[config.mk]
export PLATFORM = asap7
export DESIGN_NAME = fetch_unit
export DESIGN_NICKNAME = d
export VERILOG_FILES = /design/src/rtl/fetch_unit.sv
export SDC_FILE = /design/constraint.sdc
export NUM_CORES = 1
export LEC_CHECK = 0
export ABC_CLOCK_PERIOD_IN_PS = 876
export BUFFER_PORTS_ARGS = -buffer_cell BUFx2_ASAP7_75t_R
export CORE_ASPECT_RATIO = 1.4
export CORE_MARGIN = 0.75
export CORE_UTILIZATION = 40
export CORNER = WC
export CTS_CLUSTER_DIAMETER = 20
export DETAILED_ROUTE_END_ITERATION = 12
export PLACE_DENSITY_LB_ADDON = 0.08
export SLEW_MARGIN = 25
export SYNTH_ARGS = -nofsm -noshare
export SYNTH_HDL_FRONTEND = slang
export SYNTH_SLANG_ARGS = --single-unit
[constraint.sdc]
# times in ps, capacitances in fF
create_clock -name CLK -period 876 [get_ports CLK]
set_clock_uncertainty 15 [all_clocks]
set_input_delay 175.2 -clock CLK [delete_from_list [all_inputs] [get_ports CLK]]
set_output_delay 175.2 -clock CLK [all_outputs]
set_load 0.5 [all_outputs]
[src/rtl/fetch_unit.sv]
// Instruction fetch stage: owns the PC, issues icache reads and drives the
// producer side of the IF/ID latch, holding redirects that land during a miss.
module fetch_unit #(
  parameter logic [31:0] PC_INIT = 32'h0000_0000
) (
  input  logic        CLK,
  input  logic        nRST,
  output logic        imemREN,
  output logic [31:0] imemaddr,
  input  logic        ihit,
  input  logic [31:0] imemload,
  input  logic        stall_i,
  input  logic        redirect_i,
  input  logic [31:0] redirect_pc_i,
  input  logic        halt_i,
  output logic [31:0] npc_o,
  output logic [31:0] iload_o,
  output logic        iien_o,
  output logic        flush_o,
  output logic        fetch_halt_o,
  output logic [31:0] instr_count_o
);

  typedef enum logic [1:0] {
    RUN,
    PEND,
    HALTED
  } state_t;

  localparam logic [31:0] PC_RST = PC_INIT & ~32'h3;

  state_t      state_q, state_d;
  logic [31:0] pc_q, pc_d;
  logic [31:0] tgt_q, tgt_d;
  logic [31:0] cnt_q, cnt_d;
  logic [31:0] redir_tgt;
  logic        iien, flush;

  assign redir_tgt = redirect_pc_i & ~32'h3;

  always_comb begin
    state_d = state_q;
    pc_d    = pc_q;
    tgt_d   = tgt_q;
    iien    = 1'b0;
    flush   = 1'b0;
    unique case (state_q)
      RUN: begin
        if (halt_i) begin
          state_d = HALTED;
        end else if (redirect_i) begin
          flush = 1'b1;
          if (ihit) begin
            pc_d = redir_tgt;
          end else begin
            // PC holds so the cache keeps servicing the outstanding miss
            tgt_d   = redir_tgt;
            state_d = PEND;
          end
        end else if (ihit && !stall_i) begin
          iien = 1'b1;
          pc_d = pc_q + 32'd4;
        end
      end
      PEND: begin
        if (halt_i) begin
          state_d = HALTED;
        end else begin
          if (redirect_i) begin
            flush = 1'b1;
            tgt_d = redir_tgt;
          end
          if (ihit) begin
            pc_d    = redirect_i ? redir_tgt : tgt_q;
            state_d = RUN;
          end
        end
      end
      default: begin
        state_d = HALTED;
      end
    endcase
    cnt_d = cnt_q + {31'b0, iien};
  end

  always_ff @(posedge CLK or negedge nRST) begin
    if (!nRST) begin
      state_q <= RUN;
      pc_q    <= PC_RST;
      tgt_q   <= '0;
      cnt_q   <= '0;
    end else begin
      state_q <= state_d;
      pc_q    <= pc_d;
      tgt_q   <= tgt_d;
      cnt_q   <= cnt_d;
    end
  end

  assign imemREN       = (state_q != HALTED);
  assign imemaddr      = pc_q;
  assign npc_o         = pc_q + 32'd4;
  assign iload_o       = imemload;
  assign iien_o        = iien;
  assign flush_o       = flush;
  assign fetch_halt_o  = (state_q == HALTED);
  assign instr_count_o = cnt_q;

endmodule

[asap7_excerpts/config.mk]
# Excerpt of asap7/config.mk
# A value set with ?= is a default, which the design's own settings replace.
export DONT_USE_CELLS          = *x1p*_ASAP7* *xp*_ASAP7*
export DONT_USE_CELLS          += SDF* ICG*
export PLACE_DENSITY ?= 0.60
export MIN_ROUTING_LAYER       ?= M2
export MIN_CLK_ROUTING_LAYER   ?= M4
export MAX_ROUTING_LAYER       ?= M7
[asap7_excerpts/tech.lef]
# Excerpt of asap7/lef/asap7_tech_1x_201209.lef
LAYER M1
  TYPE ROUTING ;
  DIRECTION VERTICAL ;
  PITCH 0.036 ;
  WIDTH 0.018 ;
END M1
LAYER M2
  TYPE ROUTING ;
  DIRECTION HORIZONTAL ;
  WIDTH 0.018 ;
  PITCH 0.045 0.036 ;
END M2
LAYER M3
  TYPE ROUTING ;
  DIRECTION VERTICAL ;
  PITCH 0.036 ;
  WIDTH 0.018 ;
END M3
LAYER M4
  TYPE ROUTING ;
  DIRECTION HORIZONTAL ;
  PITCH 0.048 ;
  WIDTH 0.024 ;
END M4
LAYER M5
  TYPE ROUTING ;
  DIRECTION VERTICAL ;
  PITCH 0.048 ;
  WIDTH 0.024 ;
END M5
LAYER M6
  TYPE ROUTING ;
  DIRECTION HORIZONTAL ;
  PITCH 0.064 ;
  WIDTH 0.032 ;
END M6
LAYER M7
  TYPE ROUTING ;
  DIRECTION VERTICAL ;
  PITCH 0.064 ;
  WIDTH 0.032 ;
  TYPE ROUTING ;
  DIRECTION VERTICAL ;
END M7
# Excerpt of asap7/lef/asap7sc7p5t_28_R_1x_220121a.lef
SITE asap7sc7p5t
  CLASS CORE ;
  SIZE 0.054 BY 0.270 ;
END asap7sc7p5t
[asap7_excerpts/setRC.tcl]
# Excerpt of asap7/setRC.tcl
# Resistance in kohm and capacitance in fF, per um of wire. Final timing uses extracted values instead.
set_layer_rc -layer M2 -resistance 4.62311E-02 -capacitance 1.84542E-01
set_layer_rc -layer M3 -resistance 3.63251E-02 -capacitance 1.53955E-01
set_layer_rc -layer M4 -resistance 2.03083E-02 -capacitance 1.89434E-01
set_layer_rc -layer M5 -resistance 1.93005E-02 -capacitance 1.71593E-01
set_layer_rc -layer M6 -resistance 1.18619E-02 -capacitance 1.76146E-01
set_layer_rc -layer M7 -resistance 1.25311E-02 -capacitance 1.47030E-01
set_wire_rc -signal -resistance 3.23151E-02 -capacitance 1.73323E-01
set_wire_rc -clock -resistance 5.13971E-02 -capacitance 1.44549E-01
[asap7_excerpts/cells.lib]
/* Excerpt of the cell library that the flow read, with its values unchanged. It holds, for a
   selection of cell families, the type with the most instances after synthesis of run 1. It also
   covers part of the worst setup path after layout of run 1. Delay tables are given for some arcs
   of that path. Where several tables fit an arc's edges, the slowest sets its delay; tables that
   set no delay on this path are left out. All files have the units and conditions of the first.
   Everything else is left out. */
/* asap7/lib/NLDM/asap7sc7p5t_AO_RVT_SS_nldm_211120.lib.gz */
library (asap7sc7p5t_AO_RVT_SS_nldm_211120) {
  delay_model : table_lookup;
  capacitive_load_unit (1,ff);
  leakage_power_unit : "1pW";
  time_unit : "1ps";
  voltage_unit : "1V";
  nom_temperature : 100;
  nom_voltage : 0.63;
  operating_conditions (PVT_0P63V_100C) {
    process : 1;
    temperature : 100;
    voltage : 0.63;
  }
  cell (AO21x1_ASAP7_75t_R) {
    area : 0.08748;
    leakage_power () {
      value : 1595.57;
    }
    pin (Y) {
      direction : output;
      function : "(A1 * A2) + (B)";
    }
    pin (A1) {
      direction : input;
      capacitance : 0.514506;
    }
    pin (A2) {
      direction : input;
      capacitance : 0.528252;
    }
    pin (B) {
      direction : input;
      capacitance : 0.529141;
    }
  }
}
/* asap7/lib/NLDM/asap7sc7p5t_INVBUF_RVT_SS_nldm_220122.lib.gz */
library (asap7sc7p5t_INVBUF_RVT_SS_nldm_211120) {
  lu_table_template (delay_template_7x7_x1) {
    variable_1 : input_net_transition;
    variable_2 : total_output_net_capacitance;
  }
  cell (BUFx2_ASAP7_75t_R) {
    area : 0.0729;
    leakage_power () {
      value : 1885.9;
    }
    pin (Y) {
      direction : output;
      function : "A";
      timing () {
        related_pin : "A";
        timing_sense : positive_unate;
        timing_type : combinational;
        cell_fall (delay_template_7x7_x1) {
          index_1 ("5, 10, 20, 40, 80, 160, 320");
          index_2 ("1.44, 2.88, 5.76, 11.52, 23.04, 46.08, 92.16");
          values ( \
            "27.6902, 32.3373, 40.2369, 54.6986, 82.7959, 138.678, 250.223", \
            "29.3422, 33.9744, 41.8852, 56.3616, 84.4575, 140.361, 251.908", \
            "32.9584, 37.607, 45.5072, 60.0092, 88.1342, 144.035, 255.588", \
            "39.9892, 44.6455, 52.5143, 66.8659, 94.9252, 150.788, 262.339", \
            "51.0861, 56.051, 64.2226, 78.8034, 106.827, 162.144, 273.686", \
            "65.5947, 71.0918, 79.6918, 94.6481, 122.853, 178.479, 288.892", \
            "84.2326, 90.3932, 99.7744, 115.247, 143.56, 199.475, 310.949" \
          );
        }
      }
    }
    pin (A) {
      direction : input;
      capacitance : 0.5065;
    }
  }
  cell (INVx1_ASAP7_75t_R) {
    area : 0.04374;
    leakage_power () {
      value : 707.158;
    }
    pin (Y) {
      direction : output;
      function : "!A";
    }
    pin (A) {
      direction : input;
      capacitance : 0.578766;
    }
  }
}
/* asap7/lib/NLDM/asap7sc7p5t_OA_RVT_SS_nldm_211120.lib.gz */
library (asap7sc7p5t_OA_RVT_SS_nldm_211120) {
  lu_table_template (delay_template_7x7_x1) {
    variable_1 : input_net_transition;
    variable_2 : total_output_net_capacitance;
  }
  cell (OA21x2_ASAP7_75t_R) {
    area : 0.10206;
    pin (Y) {
      direction : output;
      function : "(A1 * B) + (A2 * B)";
      timing () {
        related_pin : "B";
        timing_sense : positive_unate;
        timing_type : combinational;
        when : "(A1 * !A2)";
        cell_fall (delay_template_7x7_x1) {
          index_1 ("5, 10, 20, 40, 80, 160, 320");
          index_2 ("1.44, 2.88, 5.76, 11.52, 23.04, 46.08, 92.16");
          values ( \
            "24.9467, 29.4352, 37.1554, 51.5044, 79.5731, 135.442, 246.97", \
            "26.643, 31.1295, 38.8608, 53.213, 81.2857, 137.155, 248.69", \
            "30.3804, 34.8714, 42.6134, 56.975, 85.0518, 140.928, 252.465", \
            "37.3183, 41.8519, 49.6834, 63.9772, 92.1073, 147.991, 259.507", \
            "47.5286, 52.336, 60.3197, 74.8555, 102.922, 158.789, 270.358", \
            "60.8769, 66.2162, 74.7021, 89.465, 117.649, 173.489, 284.991", \
            "77.9815, 84.0129, 93.2655, 108.562, 136.915, 192.841, 304.463" \
          );
        }
      }
    }
    pin (A1) {
      direction : input;
      capacitance : 0.513005;
    }
    pin (A2) {
      direction : input;
      capacitance : 0.542924;
    }
    pin (B) {
      direction : input;
      capacitance : 0.531608;
    }
  }
}
/* asap7/lib/NLDM/asap7sc7p5t_SEQ_RVT_SS_nldm_220123.lib */
library (asap7sc7p5t_SEQ_RVT_SS_nldm_220123) {
  cell (DFFASRHQNx1_ASAP7_75t_R) {
    area : 0.37908;
    leakage_power () {
      value : 4004.39;
    }
    pin (QN) {
      direction : output;
      function : "IQN";
    }
    pin (CLK) {
      direction : input;
      capacitance : 0.433982;
    }
    pin (D) {
      direction : input;
      capacitance : 0.527811;
    }
    pin (RESETN) {
      direction : input;
      capacitance : 0.704025;
    }
    pin (SETN) {
      direction : input;
      capacitance : 1.02641;
    }
    ff (IQN,IQNN) {
      clear : "!SETN";
      clocked_on : "CLK";
      next_state : "!D";
      preset : "!RESETN";
    }
  }
}
## Word-level counts from Yosys, hierarchy flattened

Index checks and enable logic that the tools add are counted.

- Register bits after elaboration: 98
- Bits of input ports: 70
- Output and inout port bits: 132
- Word-level logic and storage cells: 53

- Equal/unequal tests: 13
- Add/sub/neg operators: 2
- Mux-type cells: 26
- Reductions and logical operators: 8

Operators by type and width:

| operator | number |
|---|---|
| 2-to-1 mux 32 bit | 11 |
| one-hot mux 32 bit (2 select lines) | 2 |
| adder 32 x 1 -> 32 bit | 1 |
| adder 32 x 3 -> 32 bit, second input constant | 1 |
| != test 3 bit, second input constant | 5 |
| != test 2 bit, second input constant | 6 |
| 2-to-1 mux 2 bit | 5 |
| 2-to-1 mux 1 bit | 7 |
| AND reduction 6 bit | 1 |
| AND reduction 5 bit | 1 |
| one-hot mux 2 bit (2 select lines) | 1 |
| AND reduction 3 bit | 1 |
| == test 2 x 1 -> 1 bit, second input constant | 1 |
| == test 2 bit, second input constant | 1 |
| logical NOT 2 bit | 1 |
| nonzero test 2 bit | 1 |
| OR reduction 2 bit | 1 |
| logical AND 1 bit | 1 |
| logical NOT 1 bit | 1 |

## Longest topological paths before layout

Gate-level depths: netlist of run 1.

- Depth after elaboration: 7
- Gate-level depth with buffers: 8
- Mapped depth without buffers: 6

## Least setup slack after synthesis of run 1

Ideal clock, no wire load.

- Path kind: register -> output
- From: reg pc_q[2], in the netlist imemaddr[2]
- To: out npc_o[29]
- Path buffers: 1
- Arrival time: 444.6 ps
- Stages on the path, launching flop included: 7
- Required time: 685.8 ps
- Setup slack: 241.2 ps
- Cell sequence: DFFASRHQNx1 > OR4x2 > OR3x1 > BUFx6f > OR3x1 > OR3x1 > OA21x2

- Word-level cells in the longest chain between the ends: 1

RTL lines:

| item | RTL line | source |
|---|---|---|
| start: declaration | 33 | `logic [31:0] pc_q, pc_d;` |
| start signal: assignment | 94 | `pc_q <= pc_d;` |
| adder 32 x 3 -> 32 bit | 102 | `assign npc_o = pc_q + 32'd4;` |
| end: declaration | 16 | `output logic [31:0] npc_o,` |

No other way between the ends.

## Worst setup path in the final report of run 1

Ends and elaborated chain as after synthesis.

## The excerpt's cells in the synthesized netlist of run 1

Cells by type:

| library cell | number | area of all instances (µm²) |
|---|---|---|
| INVx1 | 99 | 4.330 |
| DFFASRHQNx1 | 98 | 37.150 |
| BUFx2 | 72 | 5.249 |
| AO21x1 | 58 | 5.074 |
| OA21x2 | 22 | 2.245 |
| types not in the excerpt (29) | 329 | 36.333 |
| total | 678 | 90.381 |

## Cell delays on the worst setup path of the routed design of run 1

Loads are pin plus wire capacitance. Wire resistance can move a delay away from a plain table lookup.

- Path kind: register -> output
- Launch clock arrival: 98.2 ps

Arcs:

| library cell | arc | transitions | wire delay to the input (ps) | slew at the input (ps) | output load (fF) | arc delay (ps) | output arrival (ps) |
|---|---|---|---|---|---|---|---|
| DFFASRHQNx1 | CLK->QN | rise->fall | 0.0 | 43.3 | 5.27 | 134.0 | 232.1 |
| OR4x2 | D->Y | fall->fall | 0.8 | 85.7 | 4.88 | 97.9 | 330.8 |
| OR3x1 | A->Y | fall->fall | 0.8 | 48.7 | 8.16 | 91.6 | 423.3 |
| OR3x1 | C->Y | fall->fall | 2.7 | 97.2 | 5.70 | 87.6 | 513.5 |
| OR3x1 | C->Y | fall->fall | 1.3 | 71.1 | 1.58 | 61.1 | 575.8 |
| OA21x2 | B->Y | fall->fall | 0.1 | 29.3 | 0.74 | 31.4 | 607.3 |
| BUFx2 | A->Y | fall->fall | 0.1 | 14.8 | 0.64 | 28.5 | 635.9 |

- Arrival time: 635.9 ps
- Required time: 685.8 ps
- Setup slack: 49.9 ps

==> flow_metrics.tcl, run 1 <==
set metrics [dict create \
    syn_area_um2 90.38 \
    post_cts_resized 0 \
    antenna_cells 0 \
    yosysTopAreaCellShare 0.4110 \
    cts.sinks 98 \
    synth_comb_area_leader "simple AND/OR/NAND/NOR gates" \
    root_buffer "BUFx4" \
    synthAdderAreaFrac 0 \
    cp.required_ps 686 \
    hold_viol 0 \
    yosysSeqAreaShare 0.4110 \
    drv_cap 0 \
    synth_xor_area_frac 0.07985 \
    final_util 0.4750 \
    fin_crit_ps 826.1 \
    crit_start "imemaddr[2]$_DFFE_PN0P_" \
    wl_per_cell_um 2.232 \
    routed-wl-m4_um 170 \
    crit_family "simple AND/OR/NAND/NOR gates" \
    h-tree-depth 3 \
    rr_startpoint "state_q[1]$_DFFE_PN0P_" \
    dieArea_um2 273.9 \
    synthFlopType "DFFASRHQNx1" \
    path_max_fanout 10 \
    max_slew_margin 0.2960 \
    cts_tree "done" \
    yosys-top-cells-area "DFFASRHQNx1, XNOR2x2, BUFx2" \
    finalSetupViolations 0 \
    die_width_um 14.20 \
    layoutNonFillerInstCount 990 \
    clockBufferDepth 2 \
    place_ws_ps 165.9 \
    clk_latency_ps 98 \
    crit_top_cell "OR3x1" \
    grt_max_degree 58 \
    fin_setup_tns_ps 0 \
    synth_largest_area_cell "DFFASRHQNx1" \
    drv_slew 0 \
    synth_common_cells "INVx1, DFFASRHQNx1, BUFx2, AO21x1, OR3x1" \
    yosysMostFrequentCell "INVx1" \
    ioPinCount 202 \
    critPathMaxStageDelay_ps 134 \
    start_util 0.4058 \
    grt_setup_unrepaired "no" \
    path_cells "OR4x2 -> OR3x1 -> OR3x1 -> OR3x1 -> OA21x2 -> BUFx2" \
    gp_congestion 0.5656 \
    m2Wirelength_um 731 \
    overflow 0 \
    synth-simple-area-share 0.2216 \
    grt_usage 0.09978 \
    synth_compound_area_frac 0.1755 \
    highest_layer "M6" \
    nets 926 \
    wl_um 2210 \
    design_area_um2 105.8 \
    leakage_nw 1133 \
    setup.worst_path.start_class "flip-flop" \
    ant_nets 0 \
    worst-setup-path-type "flip-flop to output port" \
    async_reset_ff_frac 1.000 \
    cts_buffers 9 \
    holdBufCountCts 0 \
    vias 6822 \
    power_density_mw_per_mm2 1596 \
    syn_inst 678 \
    crit_buf_inv 1 \
    area_growth_pct 17.05 \
    ys_ff_latch 98 \
    viasPerCell 6.891 \
    wl_m3_um 1193 \
    grt_pass1_wl_um 3392 \
    cts_setup_buffers 0 \
    drc 0 \
    hold_class "input port to async pin" \
    finalCritPeriodShare 0.9431 \
    clk_pin_slew_ps 43 \
    synth_warnings 1 \
    crit_arrival_ps 636 \
    syn_area_per_cell_um2 0.1333 \
    dpl.hpwl_um 1607 \
    crit_slowest_cell "DFFASRHQNx1" \
    vdd_ir_drop_max_uv 755.6 \
    drive_above_1_share 0.3256 \
    core.rowCount 65 \
    layout_setup_ws_ps 49.88 \
    power_uw 168.9 \
    whs_ps 63.87 \
    fmax_mhz 1210 \
    drtIter0Drc 177 \
    drt_first_pass_iters 4 \
    grt_pass1_vias 6710 \
    worst_slew_pin_slew_ps 225.3 \
    die_height_um 19.29 \
    placed_cells 971 \
    io_buffers 135 \
    dpl-instance-area_um2 103.2 \
    ys_types 34 \
    core_area_um2 222.7 \
    cp-end-kind "output port" \
    status "complete, no violations" \
]
report_power, final:
part / switching, mW / internal (mW) / total [mW]
Sequential: 0.00265 / 0.0784 / 0.0813
Clock: 0.0340 / 0.0285 / 0.0625
Combinational: 0.0132 / 0.0110 / 0.0251
cell usage in the layout, fill, tap and decap left out, drive strengths merged, types with 15 or more instances in the layout:
cell / n
OA21: 22
NOR2: 48
DFFASRHQN: 98
AO21: 58
NAND2: 29
BUF: 161
OR2: 15
OR4: 33
XNOR2: 44
OR3: 55
TIEHI: 98
INV: 100
layer usage:
metal | vias to the layer above | global-route usage
M5 | 32 | 0.03300
M1 | 2498 | -
M2 | 3808 | 0.1931
M6 | 0 | 0.007484
M4 | 121 | 0.02776
M3 | 363 | 0.2245
M7 | - | 0
registers in the layout, summed over array words and instances (netlist names):
| register | flops |
|---|---|
| imemaddr | 32 |
| instr_count_o | 32 |
| state_q | 2 |
| tgt_q | 32 |
layout make-up:
cell class | instances | area (um2)
fill | 1225 | 116.9
multi-input combinational | 403 | 43.11
sequential | 98 | 37.15
timing repair buffer | 147 | 11.31
inverter | 99 | 4.345
tie | 98 | 4.287
tap | 130 | 3.791
clock buffer | 14 | 1.720
clock inverter | 1 | 0.07290
path summary, 6_finish.rpt:
kind	to	slack, ps	cells past startpoint
hold reg to reg	tgt_q[0]$_DFFE_PN0P_	73	1
setup / recovery	npc_o[29]	50	6
setup reg to reg	imemaddr[5]$_DFFE_PN0P_	289	6
hold / removal	tgt_q[21]$_DFFE_PN0P_	64	1
min in group CLK	tgt_q[0]$_DFFE_PN0P_	73	1
max in group asynchronous	imemaddr[23]$_DFFE_PN0P_	622	2
cells by family after synthesis:
kind of cell,count (synthesis)
other cells,1
buf+inv,176
flops,98
simple gates,217
xor+xnor,45
compound gates,141
Note: power is estimated with default switching activity, not from simulation.
==> run 2, diff against run 1 <==
--- a/config.mk
+++ b/config.mk
@@ -11,10 +11,11 @@
 export CORE_MARGIN = 0.75
 export CORE_UTILIZATION = 40
 export CORNER = WC
+export CTS_BUF_LIST = BUFx8_ASAP7_75t_R BUFx16f_ASAP7_75t_R
 export CTS_CLUSTER_DIAMETER = 20
 export DETAILED_ROUTE_END_ITERATION = 12
 export PLACE_DENSITY_LB_ADDON = 0.08
-export SLEW_MARGIN = 25
+export SLEW_MARGIN = 5
 export SYNTH_ARGS = -nofsm -noshare
 export SYNTH_HDL_FRONTEND = slang
 export SYNTH_SLANG_ARGS = --single-unit
==> run 2 against run 1 <==
Net effect:
- sequential cell count unchanged
- critical endpoint is now npc_o[28]
- sequential power grew 0.7%
- die area unchanged
- clock power up 15%
- wire length about the same
- setup slack improved by 24 ps
- critical path depth unchanged
- non-clock buffer count fell by 4
- via count about the same
- global-route usage hardly changed
- maximum frequency rose by 3.0%
- hold slack improved by 9.3 ps
- largest power group unchanged
==> flow_metrics.tcl, run 2 (synthesis results as in run 1) <==
set metrics [dict create \
    vdd_ir_drop_max_uv 811.2 \
    crit_arrival_ps 612 \
    wl_um 2208 \
    drv_cap 0 \
    post_cts_resized 0 \
    grt_pass1_vias 6703 \
    core_area_um2 222.7 \
    drive_above_1_share 0.3213 \
    placed_cells 971 \
    max_slew_margin 0.2451 \
    nets 922 \
    drt_first_pass_iters 4 \
    worst_slew_pin_slew_ps 241.6 \
    layoutNonFillerInstCount 986 \
    grt_setup_unrepaired "no" \
    overflow 0 \
    ant_nets 0 \
    design_area_um2 105.5 \
    viasPerCell 6.921 \
    path_cells "OR4x2 -> OR3x1 -> OR3x1 -> OR4x1 -> AOI21x1 -> BUFx2" \
    final_common_cell "BUFx2" \
    worst-setup-path-type "flip-flop to output port" \
    cts_tree "done" \
    setup.worst_path.start_class "flip-flop" \
    fin_crit_ps 802.0 \
    path_max_fanout 10 \
    leakage_nw 1124 \
    grt_pass1_wl_um 3396 \
    vias 6824 \
    rrSetupSlack_ps 288 \
    start_util 0.4058 \
    wl_per_cell_um 2.239 \
    cts_setup_buffers 0 \
    core.rowCount 65 \
    die_height_um 19.29 \
    grt_usage 0.09996 \
    critPathMaxStageDelay_ps 128 \
    h-tree-depth 3 \
    fmax_mhz 1247 \
    clockBufferDepth 2 \
    dpl.hpwl_um 1607 \
    gp_congestion 0.5656 \
    cts.sinks 98 \
    io_buffers 135 \
    dpl-instance-area_um2 103.2 \
    finalSetupViolations 0 \
    ioPinCount 202 \
    die_width_um 14.20 \
    crit_slowest_cell "DFFASRHQNx1" \
    area_growth_pct 16.68 \
    fin_setup_tns_ps 0 \
    status "complete, no violations" \
    clk_pin_slew_ps 27 \
    hold_viol 0 \
    cp-end-kind "output port" \
    hold_class "flip-flop to flip-flop" \
    final_util 0.4735 \
    power_density_mw_per_mm2 1691 \
    drtIter0Drc 189 \
    cts_buffers 9 \
    drc 0 \
    finalCritPeriodShare 0.9156 \
    dieArea_um2 273.9 \
    crit_buf_inv 1 \
    cp.required_ps 686 \
    mostFrequentLayoutCells "BUFx2, INVx1, DFFASRHQNx1, TIEHIx1, AO21x1" \
    grt_max_degree 58 \
    crit_family "simple AND/OR/NAND/NOR gates" \
    drv_slew 0 \
    root_buffer "BUFx8" \
    holdBufCountCts 0 \
    clk_latency_ps 79 \
    antenna_cells 0 \
    crit_top_cell "OR3x1" \
]
[run 2: changes by cell type in the layout (fill, tap and decap cells not counted)]
cell	change
BUFx12f	-2
BUFx10	-1
BUFx6f	-2
BUFx2	-1
INVx1	+1
BUFx4	-9
INVx2	+1
BUFx8	+9
[run 2: stage by stage]
| stage | power, mW | setup WS (ps) | hold WS [ps] |
|---|---|---|---|
| finish | 0.1784 | 73.96 | 73.15 |
| CTS | 0.1800 | 72.83 | 72.75 |
| global placement | 0.1081 | 167.6 | 71.24 |
| floorplan | 0.09991 | 241.2 | 66.70 |
| global route | 0.1847 | 55.61 | 76.31 |
| detailed placement | 0.1083 | 165.9 | 71.89 |
[run 2: path summary, 6_finish.rpt]
path                                    startpoint                  endpoint  depth (start not counted)
min reg2reg                   tgt_q[0]$_DFFE_PN0P_      tgt_q[0]$_DFFE_PN0P_                          1
max reg2reg                 state_q[1]$_DFFE_PN0P_   imemaddr[5]$_DFFE_PN0P_                          6
min in group asynchronous                     nRST     tgt_q[21]$_DFFE_PN0P_                          1
min                           tgt_q[0]$_DFFE_PN0P_      tgt_q[0]$_DFFE_PN0P_                          1
max in group asynchronous                     nRST  imemaddr[17]$_DFFE_PN0P_                          2
max                        imemaddr[2]$_DFFE_PN0P_                 npc_o[28]                          6
[run 2: where the power goes]
group | internal [mW] | switching [mW] | leakage, nW | total, mW
combinational | 0.0105 | 0.0131 | 834 | 0.0245
sequential | 0.0790 | 0.00265 | 248 | 0.0819
clock | 0.0371 | 0.0349 | 41.7 | 0.0720
[run 2: metal layers]
metal  routed length, um  track usage
M6                    14     0.007484
M7                     0            0
M2                   730       0.1951
M5                   100      0.03300
M4                   170      0.02821
M3                  1194       0.2234
[run 2: cell type report]
cell class | count | area (um2)
well taps | 130 | 3.791
flip-flops and latches | 98 | 37.15
inverters | 99 | 4.345
clock buffers | 12 | 2.100
tie cells | 98 | 4.287
fillers | 1221 | 117.3
repair buffers | 143 | 10.50
clock inverters | 3 | 0.1750
multi-input cells | 403 | 43.11
[run 2: worst reg2reg max path, stage by stage (launching register included)]
cell	delay, ps
DFFASRHQNx1	94
INVx1	66
OR3x1	96
NOR2x1	96
BUFx3	84
OA211x2	84
AOI21x1	19
==> run 3, diff against run 2 <==
--- a/config.mk
+++ b/config.mk
@@ -5,6 +5,7 @@
 export SDC_FILE = /design/constraint.sdc
 export NUM_CORES = 1
 export LEC_CHECK = 0
+export ABC_AREA = 1
 export ABC_CLOCK_PERIOD_IN_PS = 876
 export BUFFER_PORTS_ARGS = -buffer_cell BUFx2_ASAP7_75t_R
 export CORE_ASPECT_RATIO = 1.4
==> run 3 against run 2 <==
Net effect:
- final cell count grew 12%
- count of clock-buffer cells in the layout shrank 2
- sequential share of layout area shrank 3.3 points
- critical endpoint is now npc_o[31]
- critical path type unchanged
- register-to-register slack gained 21 ps
- combinational power grew to 2.6 times the previous value
- largest cell class unchanged
- sequential power grew 28%
- die area grew 11%
- critical path depth grew 2
- highest routed layer unchanged
- setup slack gained 74 ps
==> flow_metrics.tcl, run 3 <==
set metrics [dict create \
    status "complete, no violations" \
    hold_class "flip-flop to flip-flop" \
    drt_first_pass_iters 6 \
    holdBufCountCts 0 \
    nFillCells 1453 \
    grt_usage 0.08983 \
    antenna_cells 0 \
    multi_input_comb_area_um2 54.50 \
    crit_top_cell "NOR2x2" \
    syn_inst 778 \
    die_width_um 14.94 \
    internal_power_uw 156.1 \
    async_reset_ff_frac 1.000 \
    syn_area_per_cell_um2 0.1300 \
    combinationalPowerShare 0.268 \
    drv_cap 0 \
    min_to "imemaddr[0]$_DFFE_PN0P_" \
    area_growth_pct 15.14 \
    rr_startpoint "state_q[1]$_DFFE_PN0P_" \
    h-tree-depth 3 \
    path_max_fanout 10 \
    ioPinCount 202 \
    power_uw 234.1 \
    yosys-top-cells-area "DFFASRHQNx1, NOR2x1, AO21x1" \
    synthFlopType "DFFASRHQNx1" \
    synth_largest_area_cell "DFFASRHQNx1" \
    yosysTopAreaCellShare 0.3673 \
    wl_um 2206 \
    regArea_um2 37.15 \
    crit_slowest_cell "DFFASRHQNx1" \
    yosysSeqAreaShare 0.3673 \
    cts.sinks 98 \
    drtIter0Drc 153 \
    drv_slew 0 \
    vdd_ir_drop_max_uv 795.1 \
    cp-end-kind "output port" \
    ys_types 30 \
    swShare 0.3283 \
    path_cells "NOR2x2 -> NAND2x2 -> NOR2x2 -> NAND2x2 -> NOR2x2 -> NAND2x1 -> AND2x2 -> BUFx2" \
    p_switching_uw 76.86 \
    r2r_cells 7 \
    cts_tree "done" \
    cts_buffers 9 \
    core.rowCount 69 \
    fin_crit_ps 728.4 \
    core_area_um2 249.5 \
    dieArea_um2 303.5 \
    hold_viol 0 \
    drc 0 \
    setup.worst_path.start_class "flip-flop" \
    grt_max_degree 62 \
    cts_setup_buffers 0 \
    rrSetupSlack_ps 309 \
    drive_above_1_share 0.2764 \
    fin_setup_tns_ps 0 \
    leakage_nw 1173 \
    crit_arrival_ps 538 \
    seqPwrFrac 0.449 \
    ys_ff_latch 98 \
    mostFrequentLayoutCells "NOR2x1, BUFx2, DFFASRHQNx1, TIEHIx1, INVx1" \
    cp.required_ps 686 \
    clk_pin_slew_ps 27 \
    crit_start "imemaddr[5]$_DFFE_PN0P_" \
    synth_warnings 1 \
    nets 1031 \
    root_buffer "BUFx8" \
    grt_pass1_wl_um 3427 \
    clk_latency_ps 79 \
    synth_common_cells "NOR2x1, DFFASRHQNx1, AO21x1, INVx1, NAND2x1" \
    start_util 0.4054 \
    worst-setup-path-type "flip-flop to output port" \
    r2r_end "imemaddr[26]$_DFFE_PN0P_" \
    die_height_um 20.32 \
    finalSetupViolations 0 \
    io_buffers 135 \
    finalCritPeriodShare 0.8315 \
    ant_nets 0 \
    dpl.hpwl_um 1663 \
    power_density_mw_per_mm2 2011 \
    clockPowerShare 0.284 \
    grt_setup_unrepaired "no" \
    wl_per_cell_um 1.998 \
    yosysMostFrequentCell "NOR2x1" \
    overflow 0 \
    vias 6809 \
    min_path_cells 1 \
    min_from "tgt_q[0]$_DFFE_PN0P_" \
    fmax_mhz 1373 \
    post_cts_resized 0 \
    gp_congestion 0.5688 \
    grt_pass1_vias 6680 \
    max_slew_margin 0.2213 \
    clockBufferDepth 2 \
    syn_area_um2 101.1 \
    worst_slew_pin_slew_ps 249.2 \
    viasPerCell 6.168 \
    critPathMaxStageDelay_ps 127 \
]
==> run 3: cell count changes after synthesis, sizes merged, moves of 24 or more <==
cell / before / now
NOR2: 48 / 141
AND2: 9 / 46
NAND2: 29 / 72
OR4: 33 / 0
AO21: 58 / 89
OR3: 55 / 3
XOR2: 1 / 40
XNOR2: 44 / 0
OAI21: 4 / 28
==> run 3: worst max path at each step <==
stage,to,cells past startpoint
final,npc_o[31],8
after global routing,npc_o[31],8
after floorplan,npc_o[31],7
after detailed placement,instr_count_o[21]$_DFF_PN0_,6
after CTS,npc_o[31],8
after global placement,instr_count_o[21]$_DFF_PN0_,6
==> run 3: area by class of cell <==
cell class                      instances  share of cell area
Multi-Input combinational cell        522              0.4680
Sequential cell                        98              0.3190
Timing Repair Buffer                  139             0.08777
Tie cell                               98             0.03681
Inverter                               93             0.03618
Tap cell                              138             0.03456
Clock buffer                           10             0.01502
Clock inverter                          6            0.002629
==> run 3: cells by family (layout without fill, tap and decap cells) <==
logic type      Yosys count  count (layout)  share of synthesized area
simple gates            320             320                     0.3076
buf+inv                 157             248                    0.09341
xor+xnor                 40              40                    0.06343
compound gates          162             162                     0.1678
other cells               1              98                  0.0004325
flops                    98              98                     0.3673
==> run 3: layer usage <==
metal  up-vias  track usage  routed length [um]
M4         122      0.02187                 127
M1        2686            -                   -
M3         249       0.1904                1124
M7           -            0                   0
M5          28      0.03233                 108
M6           0     0.004607                  10
M2        3724       0.1897                 835
==> run 3: metrics by stage <==
step	utilization	instances	hold slack (ps)	setup slack, ps	area [um2]
after floorplan	-	875	64.41	307.9	105.4
after global placement	0.4585	1088	68.12	231.2	114.4
after detailed placement	0.4585	1088	67.81	231.1	114.4
after CTS	0.4667	1104	65.80	143.0	116.5
after global routing	0.4667	1104	70.83	120.1	116.5
final	0.4667	1104	66.49	147.6	116.5
==> run 3: power groups by stage <==
stage,Clock [mW],Sequential (mW),Combinational [mW]
global route,0.0720,0.106,0.0667
global placement,0,0.107,0.0628
floorplan,0,0.105,0.0475
CTS,0.0689,0.105,0.0632
finish,0.0664,0.105,0.0627
detailed placement,0,0.107,0.0630
==> run 3: critical path: cells and delay by family, from the launching register on <==
kind | cells | cell delay (ps)
buffers and inverters | 1 | 27
flip-flops | 1 | 127
AND/OR/NAND/NOR | 7 | 298
